[config.mk]
export PLATFORM = ihp-sg13g2
export DESIGN_NAME = tick_scheduler
export DESIGN_NICKNAME = d
export VERILOG_FILES = /design/src/rtl/tick_scheduler.sv
export SDC_FILE = /design/constraint.sdc
export NUM_CORES = 1
export LEC_CHECK = 0
export ABC_AREA = 1
export BUFFER_PORTS_ARGS = -buffer_cell sg13g2_buf_2
export CORE_UTILIZATION = 29
export DETAILED_ROUTE_END_ITERATION = 6
export PLACE_DENSITY_LB_ADDON = 0.3
export SYNTH_ARGS = -nofsm -noshare
export SYNTH_HDL_FRONTEND = slang
export SYNTH_SLANG_ARGS = --single-unit
[constraint.sdc]
create_clock -name clk_54mhz -period 2.5 [get_ports clk_54mhz]
set_clock_uncertainty 0.15 [all_clocks]
set_input_delay 0.5 -clock clk_54mhz [delete_from_list [all_inputs] [get_ports clk_54mhz]]
set_output_delay 0.5 -clock clk_54mhz [all_outputs]
set_load 0.01 [all_outputs]
[src/rtl/tick_scheduler.sv]
// Programmable per-channel clock-enable scheduler on clk_54mhz.
// Divisors load through a valid/ready port and apply only at period boundaries or on sync.
module tick_scheduler #(
  parameter int NCH         = 4,
  parameter int DIV_W       = 16,
  parameter int DEFAULT_DIV = 2,
  localparam int CW         = (NCH > 1) ? $clog2(NCH) : 1
) (
  input  logic             clk_54mhz,
  input  logic             restart_n,
  input  logic             enable,
  input  logic             sync,
  input  logic             cfg_valid,
  output logic             cfg_ready,
  input  logic [CW-1:0]    cfg_chan,
  input  logic [DIV_W-1:0] cfg_div,
  output logic             cfg_err,
  output logic [NCH-1:0]   tick,
  output logic [NCH-1:0]   active
);

  localparam logic [CW:0]      NCH_V = (CW+1)'(NCH);
  localparam logic [DIV_W-1:0] DEF_V = DIV_W'(DEFAULT_DIV);

  logic [DIV_W-1:0] cnt    [NCH];
  logic [DIV_W-1:0] div    [NCH];
  logic [DIV_W-1:0] shadow [NCH];
  logic [NCH-1:0]   pend;

  logic [DIV_W-1:0] cnt_n    [NCH];
  logic [DIV_W-1:0] div_n    [NCH];
  logic [DIV_W-1:0] shadow_n [NCH];
  logic [NCH-1:0]   pend_n;
  logic [NCH-1:0]   tick_n;
  logic [NCH-1:0]   active_n;
  logic             cfg_err_n;
  logic             chan_ok;
  logic             accept;
  logic             wrap;

  assign chan_ok = ({1'b0, cfg_chan} < NCH_V);

  // Out-of-range channels are always ready so the request can complete with an error.
  always_comb begin
    cfg_ready = 1'b1;
    for (int unsigned i = 0; i < NCH; i++) begin
      if (cfg_chan == CW'(i) && pend[i]) cfg_ready = 1'b0;
    end
  end

  assign accept = cfg_valid & cfg_ready;

  always_comb begin
    cfg_err_n = accept & ~chan_ok;
    pend_n    = pend;
    tick_n    = '0;
    active_n  = '0;
    wrap      = 1'b0;
    for (int unsigned i = 0; i < NCH; i++) begin
      cnt_n[i]    = cnt[i];
      div_n[i]    = div[i];
      shadow_n[i] = shadow[i];
      wrap        = 1'b0;
      if (sync || div[i] == '0) begin
        cnt_n[i] = '0;
      end else if (enable) begin
        if (cnt[i] == div[i] - 1'b1) begin
          cnt_n[i]  = '0;
          tick_n[i] = 1'b1;
          wrap      = 1'b1;
        end else begin
          cnt_n[i] = cnt[i] + 1'b1;
        end
      end
      if (pend[i] && (sync || div[i] == '0 || wrap)) begin
        div_n[i]  = shadow[i];
        pend_n[i] = 1'b0;
      end
      if (accept && chan_ok && cfg_chan == CW'(i)) begin
        shadow_n[i] = cfg_div;
        pend_n[i]   = 1'b1;
      end
      active_n[i] = (div_n[i] != '0);
    end
  end

  always_ff @(posedge clk_54mhz or negedge restart_n) begin
    if (!restart_n) begin
      for (int unsigned i = 0; i < NCH; i++) begin
        cnt[i]    <= '0;
        div[i]    <= DEF_V;
        shadow[i] <= '0;
      end
      pend    <= '0;
      tick    <= '0;
      active  <= (DEFAULT_DIV != 0) ? '1 : '0;
      cfg_err <= 1'b0;
    end else begin
      for (int unsigned i = 0; i < NCH; i++) begin
        cnt[i]    <= cnt_n[i];
        div[i]    <= div_n[i];
        shadow[i] <= shadow_n[i];
      end
      pend    <= pend_n;
      tick    <= tick_n;
      active  <= active_n;
      cfg_err <= cfg_err_n;
    end
  end

endmodule

==> impl_summary.log, run 1 <==
INFO  metric status = complete, no violations
INFO  metric cpMostUsedCell = sg13g2_nand2_2
INFO  metric fin_util = 33.79%
INFO  metric worst_slack = 0.02689 ns
INFO  metric final_worst_hold_slack = 0.1351 ns
INFO  metric most-common-layout-cells = sg13g2_nand2_1 (381), sg13g2_inv_1 (221), sg13g2_dfrbpq_1 (200)
INFO  metric detailed_place_hpwl = 28.54 mm
INFO  metric htreeDepth = 2
INFO  metric core_area = 0.07049 mm²
INFO  metric wl = 36.82 mm
INFO  metric routed-wl-metal4 = 545 µm
INFO  metric cellLeakagePower = 3.030 µW
INFO  metric max_capacitance_violation_count = 0
INFO  metric timing.critical_path.from = div[49]
INFO  metric clock_sink_count = 204
INFO  metric dpl_worst_slack = 0.0003144 ns
INFO  metric ir_worst_vdd = 0.01719 V
INFO  metric ys_ff_latch = 204
INFO  metric grt_usage = 5.210%
INFO  metric boundaryPins = 33
INFO  metric r2r_slack = 0.03 ns
INFO  metric clk_transition_reported_paths = 0.03 ns
INFO  metric grt_overflow = 0
INFO  metric postSynthNetCount = 1,511
INFO  metric clock_tree.buffer_depth = 3
INFO  metric internal_power = 8599 µW
INFO  metric grt_start_max_net_pins = 9
INFO  metric finalCritPeriodShare = 98.92%
INFO  metric min-delay-start = shadow[41]
INFO  metric tightest_slew = 0.3331 ns
INFO  metric route.detailed.drc = 0
INFO  metric worst_path_max_delay_cell = sg13g2_nand4_1
INFO  metric placement_rows = 70
INFO  metric criticalPathCategory = register to register
INFO  metric layout_commonest_cell = sg13g2_nand2_1
INFO  metric r2r_start = div[49]
INFO  metric fin_crit = 2.473 ns
INFO  metric setup_repair_after_global_routing_missed_its_margin = yes
INFO  metric die-height = 302.1 µm
INFO  metric drive_gt1_share = 16.86%
INFO  metric fmax = 404.3 MHz
INFO  metric fp.dieArea = 0.09125 mm²
INFO  metric nets = 1,718
INFO  metric finalWeightedCongestion = 0.4410
INFO  metric crit-reg2reg-capture = active[0]
INFO  metric timing.final.setup_violations = 0
INFO  metric layout-area-overhead-vs-synth = 15.13%
INFO  metric route.vias.total = 9,240
INFO  metric critical_path_start_type = register
INFO  metric crit_chain = inv_2 -> nor3_2 -> buf_1 -> nand4_1 -> nor3_2 -> nand4_1 -> nor3_2 -> nand4_1 -> nand3_1 -> nand2_1 -> nand3_1 -> nand2_2 -> buf_8 -> nand2_2 -> buf_8 -> buf_8 -> nand2_1 -> nand2_2 -> nand2_1 -> nor2_2 -> nand2_2 -> nor2_2
INFO  metric critPathRequiredTime = 2.53 ns
INFO  metric tritoncts = done
INFO  metric wl_metal2 = 19.81 mm
INFO  metric drt-pass1-iter-count = 6
INFO  metric antenna-diode-count = 0
INFO  metric post-layout-total-power = 11,520 µW
INFO  metric synth_flop_cell = sg13g2_dfrbpq_1
INFO  metric ys.warnings.count = 1
INFO  metric number_of_hold_violations_in_the_final_report = 0
INFO  metric drt_first_iter_violations = 343
INFO  metric final-max-slew-violation-count = 0
INFO  metric detail-route-antenna-nets = 0
INFO  metric power_frac_comb = 23.0%
INFO  metric dp_cells = 1,616
INFO  metric floorplan.die.width = 302.1 µm
INFO  metric worst_ep_arrival_time = 2.51 ns
INFO  metric place.port_buffers = 31
INFO  metric crit_path_max_incr_delay = 0.20 ns
INFO  metric route.detailed.vias_per_inst = 5.448
INFO  metric timing.hold.worst.class = register to register
INFO  metric fanout_violations = 0
INFO  metric termination_of_the_worst_setup_path = active[0]
INFO  metric root_buffer = sg13g2_buf_8
INFO  metric start_util = 29.35%
INFO  metric net_sw_share = 25.36%
INFO  metric floorplan.tapcells = 0
INFO  metric slew_headroom = 86.72%
INFO  metric crit_fanout = 8
INFO  metric synth_cells = 1,488
INFO  metric synth.cell_area = 0.02069 mm²
INFO  metric post_drt_wl_per_cell = 21.71 µm
INFO  metric postSynthAreaPerCell = 13.90 µm²
INFO  metric grt_antenna_before_repair = 0
INFO  metric synth_cell_type_count = 29
INFO  metric stdcell_count = 1,696
INFO  metric metal3WireLength = 16.46 mm
INFO  metric worstRegToRegCells = 22
INFO  metric cts_made_buffers = 31
INFO  metric clkPwrFrac = 23.8%
INFO  metric clk-insertion-delay-late = 0.31 ns
INFO  metric power.density = 483.9 mW/mm²
INFO  metric sequential_to_total_area_share_from_yosys_stat = 48.31%
INFO  metric p_sw = 2922 µW
INFO  metric number_of_global_route_vias_before_repair = 9,369
INFO  metric power.sequential.fraction = 53.2%
INFO  metric endpoint_kind = register
INFO  metric grt_first_pass_wirelength = 57.54 mm
==> sequential cells by signal (all words and copies together) (netlist names) <==
register and flops:
active 4, pend 4, tick 4, div 64
shadow 64, cnt 64
==> cells in the mapped netlist (3+ instances only) <==
cell type | n | area, µm²
sg13g2_o21ai_1 | 90 | 816.5
sg13g2_buf_8 | 7 | 165.1
sg13g2_xnor2_1 | 50 | 725.8
sg13g2_buf_4 | 13 | 188.7
sg13g2_nor2_1 | 130 | 943.5
sg13g2_a21oi_1 | 14 | 127.0
sg13g2_nand3_1 | 75 | 680.4
sg13g2_buf_2 | 7 | 63.50
sg13g2_nor2b_1 | 12 | 108.9
sg13g2_inv_1 | 232 | 1263
sg13g2_and2_1 | 4 | 36.29
sg13g2_nand2_1 | 417 | 3026
sg13g2_dfrbpq_1 | 204 | 9994
sg13g2_nor3_2 | 15 | 244.9
sg13g2_nor2_2 | 15 | 163.3
sg13g2_xor2_1 | 3 | 43.55
sg13g2_nor3_1 | 51 | 462.7
sg13g2_nand4_1 | 14 | 152.4
sg13g2_nand3b_1 | 48 | 609.6
sg13g2_inv_2 | 8 | 58.06
sg13g2_nand2_2 | 47 | 511.7
sg13g2_buf_1 | 18 | 130.6
sg13g2_nor2b_2 | 5 | 63.50
==> how the worst min path moves through the flow <==
stage,endpoint,slack (ns),cells after the start
after detailed placement,shadow[41],0.13,2
after CTS,shadow[61],0.14,2
final,shadow[41],0.14,2
after global routing,shadow[41],0.15,2
after floorplan,shadow[12],0.12,2
after global placement,shadow[41],0.13,2
==> worst max-delay path, delay by kind of cell, from the launching register on <==
kind / cells / cell delay (ns)
buf+inv: 5 / 0.39
flops: 1 / 0.19
simple gates: 17 / 1.63
==> layer usage <==
metal / vias to the layer above / part of all wire [%] / GRT usage (%)
Metal5: - / 0 / 0
Metal4: 0 / 1.5 / 0.07938
Metal3: 84 / 45 / 8.779
Metal2: 3986 / 54 / 12.30
Metal1: 5170 / - / -
==> what timing repair did <==
| item | CTS | global route |
|---|---|---|
| setup buffers | 2 | 48 |
| hold endpoints to repair | 0 | 0 |
| endpoints found under the setup margin | 5 | 102 |
| pin swaps | 2 | 59 |
| gates resized for setup | 0 | 122 |
| hold buffers | 0 | 0 |
==> through the flow <==
stage / area (µm²) / setup TNS (ns)
3_5_place_dp: 21560 / 0
3_3_place_gp: 21560 / -0.01078
2_1_floorplan: 20690 / 0
5_1_grt: 23820 / -3.065
4_1_cts: 22990 / 0
6_report: 23820 / 0
==> power by group through the flow <==
stage / logic, µW / registers [µW] / clock network (µW)
floorplan: 1920 / 6050 / 0
global placement: 2470 / 6160 / 0
detailed placement: 2470 / 6160 / 0
CTS: 2490 / 6130 / 2770
global route: 3010 / 6220 / 2890
finish: 2650 / 6130 / 2750
==> area by class of cell <==
type | count | area (µm²)
multi-input cells | 995 | 8985
clock inverters | 1 | 10.89
clock buffers | 33 | 1388
tie cells | 1 | 7.258
inverters | 243 | 1406
fillers | 4648 | 46670
repair buffers | 219 | 2018
flip-flops and latches | 204 | 10000
==> cells by family after synthesis <==
logic type             share of synthesized area [%]
AO/OA/AOI/OAI                                  4.666
flip-flops                                     48.31
AND/OR/NAND/NOR                                34.04
buffers and inverters                          9.227
XOR/XNOR                                       3.719
other                                        0.03508
Note: power is estimated with default switching activity, not from simulation.
==> run 2, diff against run 1 <==
--- a/config.mk
+++ b/config.mk
@@ -6,7 +6,7 @@
 export NUM_CORES = 1
 export LEC_CHECK = 0
 export ABC_AREA = 1
-export BUFFER_PORTS_ARGS = -buffer_cell sg13g2_buf_2
+export BUFFER_PORTS_ARGS = -buffer_cell sg13g2_buf_1
 export CORE_UTILIZATION = 29
 export DETAILED_ROUTE_END_ITERATION = 6
 export PLACE_DENSITY_LB_ADDON = 0.3
==> constraint.sdc (replaced) <==
create_clock -name clk_54mhz -period 2.5 [get_ports clk_54mhz]
set_clock_uncertainty 0.15 [all_clocks]
set_input_delay 0.25 -clock clk_54mhz [delete_from_list [all_inputs] [get_ports clk_54mhz]]
set_output_delay 0.25 -clock clk_54mhz [all_outputs]
set_load 0.01 [all_outputs]
==> run 2 against run 1 <==
Effect of this change:
- worst hold slack worse by 0.063 ns
- maximum frequency increased by 0.53%
- critical path type unchanged
- sequential power hardly changed
- global-route usage grew 0.15 points
- combinational power grew 4%
- clock power hardly changed
- worst setup slack improved by 0.013 ns
- largest power group unchanged
- highest routed layer unchanged
==> impl_summary.log, run 2 (synthesis gave the netlist of run 1 again) <==
INFO  metric fmax = 406.5 MHz (+0.53%)
INFO  metric grt_antenna_before_repair = 0 (unchanged)
INFO  metric fill_cells = 4,673 (+0.54%)
INFO  metric max_capacitance_violation_count = 0 (unchanged)
INFO  metric criticalPathCategory = register to register
INFO  metric timing.final.setup_violations = 0 (unchanged)
INFO  metric critical_path_start_type = register
INFO  metric boundaryPins = 33 (unchanged)
INFO  metric crit_path_max_incr_delay = 0.19 ns (about the same)
INFO  metric power_frac_comb = 23.6% (+0.6 points)
INFO  metric cp_num_buf_inv = 3 (-2)
INFO  metric net_sw_share = 25.55% (+0.19 points)
INFO  metric drt-pass1-iter-count = 4 (-2)
INFO  metric grt_overflow = 0 (unchanged)
INFO  metric cpLargestDelayFamily = simple AND/OR/NAND/NOR gates
INFO  metric worst_ep_arrival_time = 2.49 ns (-0.02 ns)
INFO  metric worst_path_max_delay_cell = sg13g2_dfrbpq_2
INFO  metric timing.hold.worst.class = input pin to register
INFO  metric power.density = 485.0 mW/mm² (+0.22%)
INFO  metric fp.dieArea = 0.09125 mm² (unchanged)
INFO  metric r2r_start = div[33]
INFO  metric clock_tree.buffer_depth = 3 (unchanged)
INFO  metric core_area = 0.07049 mm² (unchanged)
INFO  metric endpoint_kind = register
INFO  metric layout-area-overhead-vs-synth = 15.83%
INFO  metric slew_headroom = 84.79% (-1.9 points)
INFO  metric critPathRequiredTime = 2.53 ns (about the same)
INFO  metric termination_of_the_worst_setup_path = active[1]
INFO  metric status = complete, no violations
INFO  metric start_util = 29.35% (unchanged)
INFO  metric floorplan.tapcells = 0 (unchanged)
INFO  metric place.port_buffers = 31 (unchanged)
INFO  metric post-layout-total-power = 11,620 µW (+0.83%)
INFO  metric final-max-slew-violation-count = 0 (unchanged)
INFO  metric grt_first_pass_wirelength = 59.52 mm (+3.5%)
INFO  metric clkPwrFrac = 23.6% (-0.2 points)
INFO  metric wl = 38.00 mm (+3.2%)
INFO  metric htreeDepth = 2 (unchanged)
INFO  metric crit_chain = inv_2 -> nor3_2 -> nand3_1 -> nor3_2 -> nand3_1 -> nor3_2 -> nand3_1 -> buf_1 -> nand2_1 -> nand2_1 -> xnor2_1 -> nor2b_1 -> nand3_1 -> nand2_2 -> nand2_2 -> buf_4 -> nand2_1 -> nand2_1 -> nand2_2 -> nor2_1 -> nand2_1 -> nor2_2
INFO  metric timing.critical_path.from = div[33]
INFO  metric tritoncts = done
INFO  metric post_drt_wl_per_cell = 22.17 µm (+2.1%)
INFO  metric worst_slack = 0.03982 ns (+0.01294 ns)
INFO  metric number_of_hold_violations_in_the_final_report = 0 (unchanged)
INFO  metric cellLeakagePower = 3.009 µW (-0.66%)
INFO  metric placement_rows = 70 (unchanged)
INFO  metric multiInputGateArea = 0.009090 mm² (+1.2%)
INFO  metric drive_gt1_share = 15.99% (-0.88 points)
INFO  metric die-height = 302.1 µm (unchanged)
INFO  metric clk_transition_reported_paths = 0.03 ns (about the same)
INFO  metric route.detailed.drc = 0 (unchanged)
INFO  metric layout_commonest_cell = sg13g2_nand2_1
INFO  metric clock_sink_count = 204 (unchanged)
INFO  metric antenna-diode-count = 0 (unchanged)
INFO  metric setup_repair_after_global_routing_missed_its_margin = yes
INFO  metric largest_registers = cnt (64), div (64), shadow (64)
INFO  metric fanout_violations = 0 (unchanged)
INFO  metric detail-route-antenna-nets = 0 (unchanged)
INFO  metric worstRegToRegCells = 22 (unchanged)
INFO  metric cts_made_buffers = 31 (unchanged)
INFO  metric dpl_worst_slack = -0.05828 ns (-0.05859 ns)
INFO  metric finalCritPeriodShare = 98.41% (-0.52 points)
INFO  metric drt_first_iter_violations = 314 (-8.5%)
INFO  metric r2r_slack = 0.04 ns (about the same)
INFO  metric worstSetupPathDepth = 22 (unchanged)
INFO  metric grt_usage = 5.363% (+0.15 points)
INFO  metric tightest_slew = 0.3813 ns (+0.04828 ns)
INFO  metric p_sw = 2969 µW (+1.6%)
INFO  metric ir_worst_vdd = 0.01220 V (-29%)
INFO  metric regArea = 0.009999 mm² (about the same)
INFO  metric finalWeightedCongestion = 0.4408 (about the same)
INFO  metric power.sequential.fraction = 52.7% (-0.5 points)
INFO  metric most-common-layout-cells = sg13g2_nand2_1 (353), sg13g2_inv_1 (223), sg13g2_dfrbpq_1 (201)
INFO  metric nets = 1,736 (+1.0%)
INFO  metric internal_power = 8649 µW (+0.57%)
INFO  metric root_buffer = sg13g2_buf_8
INFO  metric number_of_global_route_vias_before_repair = 9,660 (+3.1%)
INFO  metric crit-reg2reg-capture = active[1]
INFO  metric clk-insertion-delay-late = 0.31 ns (about the same)
INFO  metric grt_start_max_net_pins = 9 (unchanged)
INFO  metric route.detailed.vias_per_inst = 5.460 (+0.21%)
INFO  metric fin_crit = 2.460 ns (-0.01294 ns)
INFO  metric cpMostUsedCell = sg13g2_nand2_1
INFO  metric floorplan.die.width = 302.1 µm (unchanged)
INFO  metric detailed_place_hpwl = 29.45 mm (+3.2%)
INFO  metric crit_fanout = 8 (unchanged)
INFO  metric route.vias.total = 9,358 (+1.3%)
## run 2: worst min path at each step
stage / start / end / slack, ns / cells past startpoint
floorplan: shadow[12] / shadow[12] / 0.12 / 2
global placement: shadow[22] / shadow[22] / 0.13 / 2
detailed placement: shadow[42] / shadow[42] / 0.13 / 2
CTS: enable / cnt[0] / 0.05 / 3
global route: enable / cnt[0] / 0.08 / 3
finish: enable / cnt[0] / 0.07 / 3
## run 2: per-layer routing
| metal | vias to the layer above | routed length, µm | share of wire, % | GRT usage, % |
|---|---|---|---|---|
| Metal5 | - | 0 | 0 | 0 |
| Metal4 | 0 | 404 | 1.1 | 0 |
| Metal3 | 74 | 16970 | 45 | 9.104 |
| Metal2 | 4081 | 20630 | 54 | 12.65 |
| Metal1 | 5203 | - | - | - |
## run 2: repair_timing
action                                  CTS  global route
gates resized for setup                   4           147
hold buffers                              0             0
endpoints found under the setup margin    3            70
pin swaps                                 2            53
setup buffers                             3            56
## run 2: cell type report
type                    count  area share, %
tie cells                   1        0.03029
clock inverters             1        0.04543
clock buffers              33          5.793
multi-input cells         995          37.94
inverters                 243          5.808
flip-flops and latches    204          41.73
repair buffers            237          8.655
## run 2: metrics by stage
stage	std cells	area (µm²)	TNS, ns	hold WS [ns]	utilization (%)
after global placement	1629	21590	-0.002548	0.1282	30.62
after detailed placement	1629	21590	-0.06077	0.1304	30.62
after global routing	1714	23960	-2.286	0.08118	33.99
after floorplan	1488	20690	0	0.1155	-
final	1714	23960	0	0.07186	33.99
after CTS	1666	23020	0	0.05442	32.66
## run 2: worst min-delay path, cell delays in order
cell and delay (ns):
sg13g2_buf_1 0.13, sg13g2_nand4_1 0.08, sg13g2_o21ai_1 0.04
## run 2: power by group through the flow
stage                     clock network, µW  logic [µW]  registers, µW
after floorplan                           0        1920           6050
after global placement                    0        2510           6160
after detailed placement                  0        2530           6160
after CTS                              2780        2550           6130
after global routing                   2900        3120           6220
final                                  2740        2750           6130
==> run 3, diff against run 2 <==
==> constraint.sdc (replaced) <==
create_clock -name clk_54mhz -period 2.3 [get_ports clk_54mhz]
set_clock_uncertainty 0.15 [all_clocks]
set_input_delay 0.23 -clock clk_54mhz [delete_from_list [all_inputs] [get_ports clk_54mhz]]
set_output_delay 0.23 -clock clk_54mhz [all_outputs]
set_load 0.01 [all_outputs]
==> run 3 against run 2 <==
Effect of this change:
- the flow now finishes with violations (setup timing)
- wire length rose by 2.9%
- worst setup slack got worse by 0.21 ns
- count of clock-buffer cells in the layout did not move
- worst hold slack got worse by 0.018 ns
- core utilization rose by 2.1 points
- register-to-register slack got worse by 0.21 ns
- clock power rose by 9.1%
- total power rose by 14%
- combinational power rose by 31%
- final area rose by 6.2%
- maximum frequency fell by 0.43%
- highest routed layer unchanged
==> impl_summary.log, run 3 (synthesis gave the netlist of run 1 again) <==
INFO  metric timing.final.setup_violations = 69 (+69)
INFO  metric tritoncts = done
INFO  metric nets = 1,831 (+5.5%)
INFO  metric route.vias.total = 9,553 (+2.1%)
INFO  metric detailed_place_hpwl = 29.85 mm (+1.4%)
INFO  metric final-max-slew-violation-count = 0 (unchanged)
INFO  metric clock_sink_count = 204 (unchanged)
INFO  metric grt_overflow = 0 (unchanged)
INFO  metric start_util = 29.35% (unchanged)
INFO  metric route.detailed.vias_per_inst = 5.281 (-3.3%)
INFO  metric clk-insertion-delay-late = 0.31 ns (about the same)
INFO  metric worst_ep_arrival_time = 2.51 ns (+0.02 ns)
INFO  metric criticalPathCategory = register to register
INFO  metric grt_first_pass_wirelength = 60.62 mm (+1.9%)
INFO  metric grt_start_max_net_pins = 9 (unchanged)
INFO  metric stdcell_count = 1,809 (+5.5%)
INFO  metric status = finished, violations left
INFO  metric dp_cells = 1,742 (+6.9%)
INFO  metric grt_usage = 5.498% (+0.13 points)
INFO  metric critical_path_start_type = register
INFO  metric cts_made_buffers = 31 (unchanged)
INFO  metric layout_commonest_cell = sg13g2_nand2_1
INFO  metric critPathRequiredTime = 2.34 ns (-0.19 ns)
INFO  metric timing.hold.worst.class = input pin to register
INFO  metric routed-wl-metal4 = 738 µm (+83%)
INFO  metric finalCritPeriodShare = 107.4% (+9.0 points)
INFO  metric wl = 39.10 mm (+2.9%)
INFO  metric metal3WireLength = 17.55 mm (+3.4%)
INFO  metric tightest_slew = 0.3220 ns (-0.05930 ns)
INFO  metric endpoint_kind = register
INFO  metric ir_worst_vdd = 0.02230 V (+83%)
INFO  metric violations = setup timing
INFO  metric die-height = 302.1 µm (unchanged)
INFO  metric clk_transition_reported_paths = 0.03 ns (about the same)
INFO  metric dpl_worst_slack = -0.2125 ns (-0.1542 ns)
INFO  metric detail-route-antenna-nets = 0 (unchanged)
INFO  metric route.detailed.drc = 0 (unchanged)
INFO  metric post_drt_wl_per_cell = 21.62 µm (-2.5%)
INFO  metric worst_slack = -0.1709 ns (-0.2107 ns)
INFO  metric floorplan.tapcells = 0 (unchanged)
INFO  metric fin_crit = 2.471 ns (+0.01068 ns)
INFO  metric min-delay-start = enable
INFO  metric grt_antenna_before_repair = 0 (unchanged)
INFO  metric most-common-layout-cells = sg13g2_nand2_1 (266), sg13g2_buf_1 (256), sg13g2_inv_1 (205)
INFO  metric number_of_global_route_vias_before_repair = 9,831 (+1.8%)
INFO  metric setup_repair_after_global_routing_missed_its_margin = yes
INFO  metric layout-area-overhead-vs-synth = 23.04%
INFO  metric drt_first_iter_violations = 316 (+0.64%)
INFO  metric max_capacitance_violation_count = 0 (unchanged)
INFO  metric timing.critical_path.from = div[33]
INFO  metric drt-pass1-iter-count = 5 (+1)
INFO  metric fmax = 404.7 MHz (-0.43%)
INFO  metric placement_rows = 70 (unchanged)
INFO  metric power.density = 519.7 mW/mm² (+7.2%)
INFO  metric fill_cells = 4,622 (-1.1%)
INFO  metric core_area = 0.07049 mm² (unchanged)
INFO  metric finalWeightedCongestion = 0.4409 (about the same)
INFO  metric floorplan.die.width = 302.1 µm (unchanged)
INFO  metric fanout_violations = 0 (unchanged)
INFO  metric clock_tree.buffer_depth = 3 (unchanged)
INFO  metric r2r_start = div[33]
INFO  metric largest_registers = cnt (64), div (64), shadow (64)
INFO  metric cellLeakagePower = 2.935 µW (-2.5%)
INFO  metric antenna-diode-count = 0 (unchanged)
INFO  metric place.port_buffers = 31 (unchanged)
INFO  metric fp.dieArea = 0.09125 mm² (unchanged)
INFO  metric drive_gt1_share = 24.27% (+8.3 points)
INFO  metric slew_headroom = 87.16% (+2.4 points)
INFO  metric crit_fanout = 7 (-1)
INFO  metric number_of_hold_violations_in_the_final_report = 0 (unchanged)
INFO  metric htreeDepth = 2 (unchanged)
INFO  metric wl_metal2 = 20.82 mm (+0.92%)
INFO  metric boundaryPins = 33 (unchanged)
INFO  metric root_buffer = sg13g2_buf_8
[run 3: worst max-delay path, cell delays in order (launching register included)]
cell and delay [ns]:
sg13g2_dfrbpq_2 0.19, sg13g2_inv_2 0.03, sg13g2_nor3_2 0.12, sg13g2_nand4_1 0.19, sg13g2_nor3_2 0.12, sg13g2_nand4_1 0.16, sg13g2_nor3_2 0.17, sg13g2_nand4_1 0.20
sg13g2_buf_1 0.12, sg13g2_nand2_2 0.04, sg13g2_nand2_1 0.05, sg13g2_nand2_1 0.04, sg13g2_nand3_1 0.12, sg13g2_nand2_2 0.12, sg13g2_buf_8 0.10, sg13g2_nand3b_1 0.11
sg13g2_nand2_2 0.07, sg13g2_nand2_2 0.06, sg13g2_nor2_2 0.07, sg13g2_nand2_2 0.06, sg13g2_nor2_2 0.05
[run 3: layout make-up]
type | instances | area (µm²) | area share (%)
Clock buffer | 33 | 1388 | 5.453
Clock inverter | 1 | 10.89 | 0.04277
Tie cell | 1 | 7.258 | 0.02851
Timing Repair Buffer | 332 | 3001 | 11.79
Multi-Input combinational cell | 995 | 9605 | 37.74
Sequential cell | 204 | 10000 | 39.29
Inverter | 243 | 1439 | 5.653
[run 3: path summary, 6_finish.rpt]
check,endpoint,slack (ns),cells after the start
setup / recovery,active[1],-0.17,20
hold / removal,cnt[0],0.05,3
setup reg to reg,active[1],-0.17,20
hold reg to reg,shadow[16],0.13,2
max in group asynchronous,shadow[20],1.14,4
min in group asynchronous,div[38],0.29,2
[run 3: timing repair]
item                                    CTS  global route
resized for setup                        57           255
pin swaps                                16            79
setup buffers                            14            41
hold buffers                              0             0
endpoints found under the setup margin   76           137
[run 3: per-layer routing]
layer	share of wire (%)	track usage [%]	vias to the layer above
Metal1	-	-	5413
Metal2	53	12.60	4049
Metal3	45	9.631	91
Metal4	1.9	0	0
Metal5	0	0	-
[run 3: stage by stage]
stage / util, % / total power [µW] / instance area, µm² / hold WS (ns) / setup TNS, ns
after floorplan: - / 8663 / 20690 / 0.1155 / 0
after global placement: 31.91 / 9708 / 22490 / 0.1252 / -2.243
after detailed placement: 31.91 / 9731 / 22490 / 0.1291 / -3.583
after CTS: 34.43 / 12820 / 24270 / 0.03923 / -1.092
after global routing: 36.11 / 13940 / 25450 / 0.05450 / -29.57
final: 36.11 / 13230 / 25450 / 0.05410 / -4.537
[run 3: report_power, final]
part	switching [µW]	internal [µW]	total [µW]
sequential	429	6220	6640
clock	1060	1920	2990
combinational	1990	1600	3600
total	3480	9740	13200
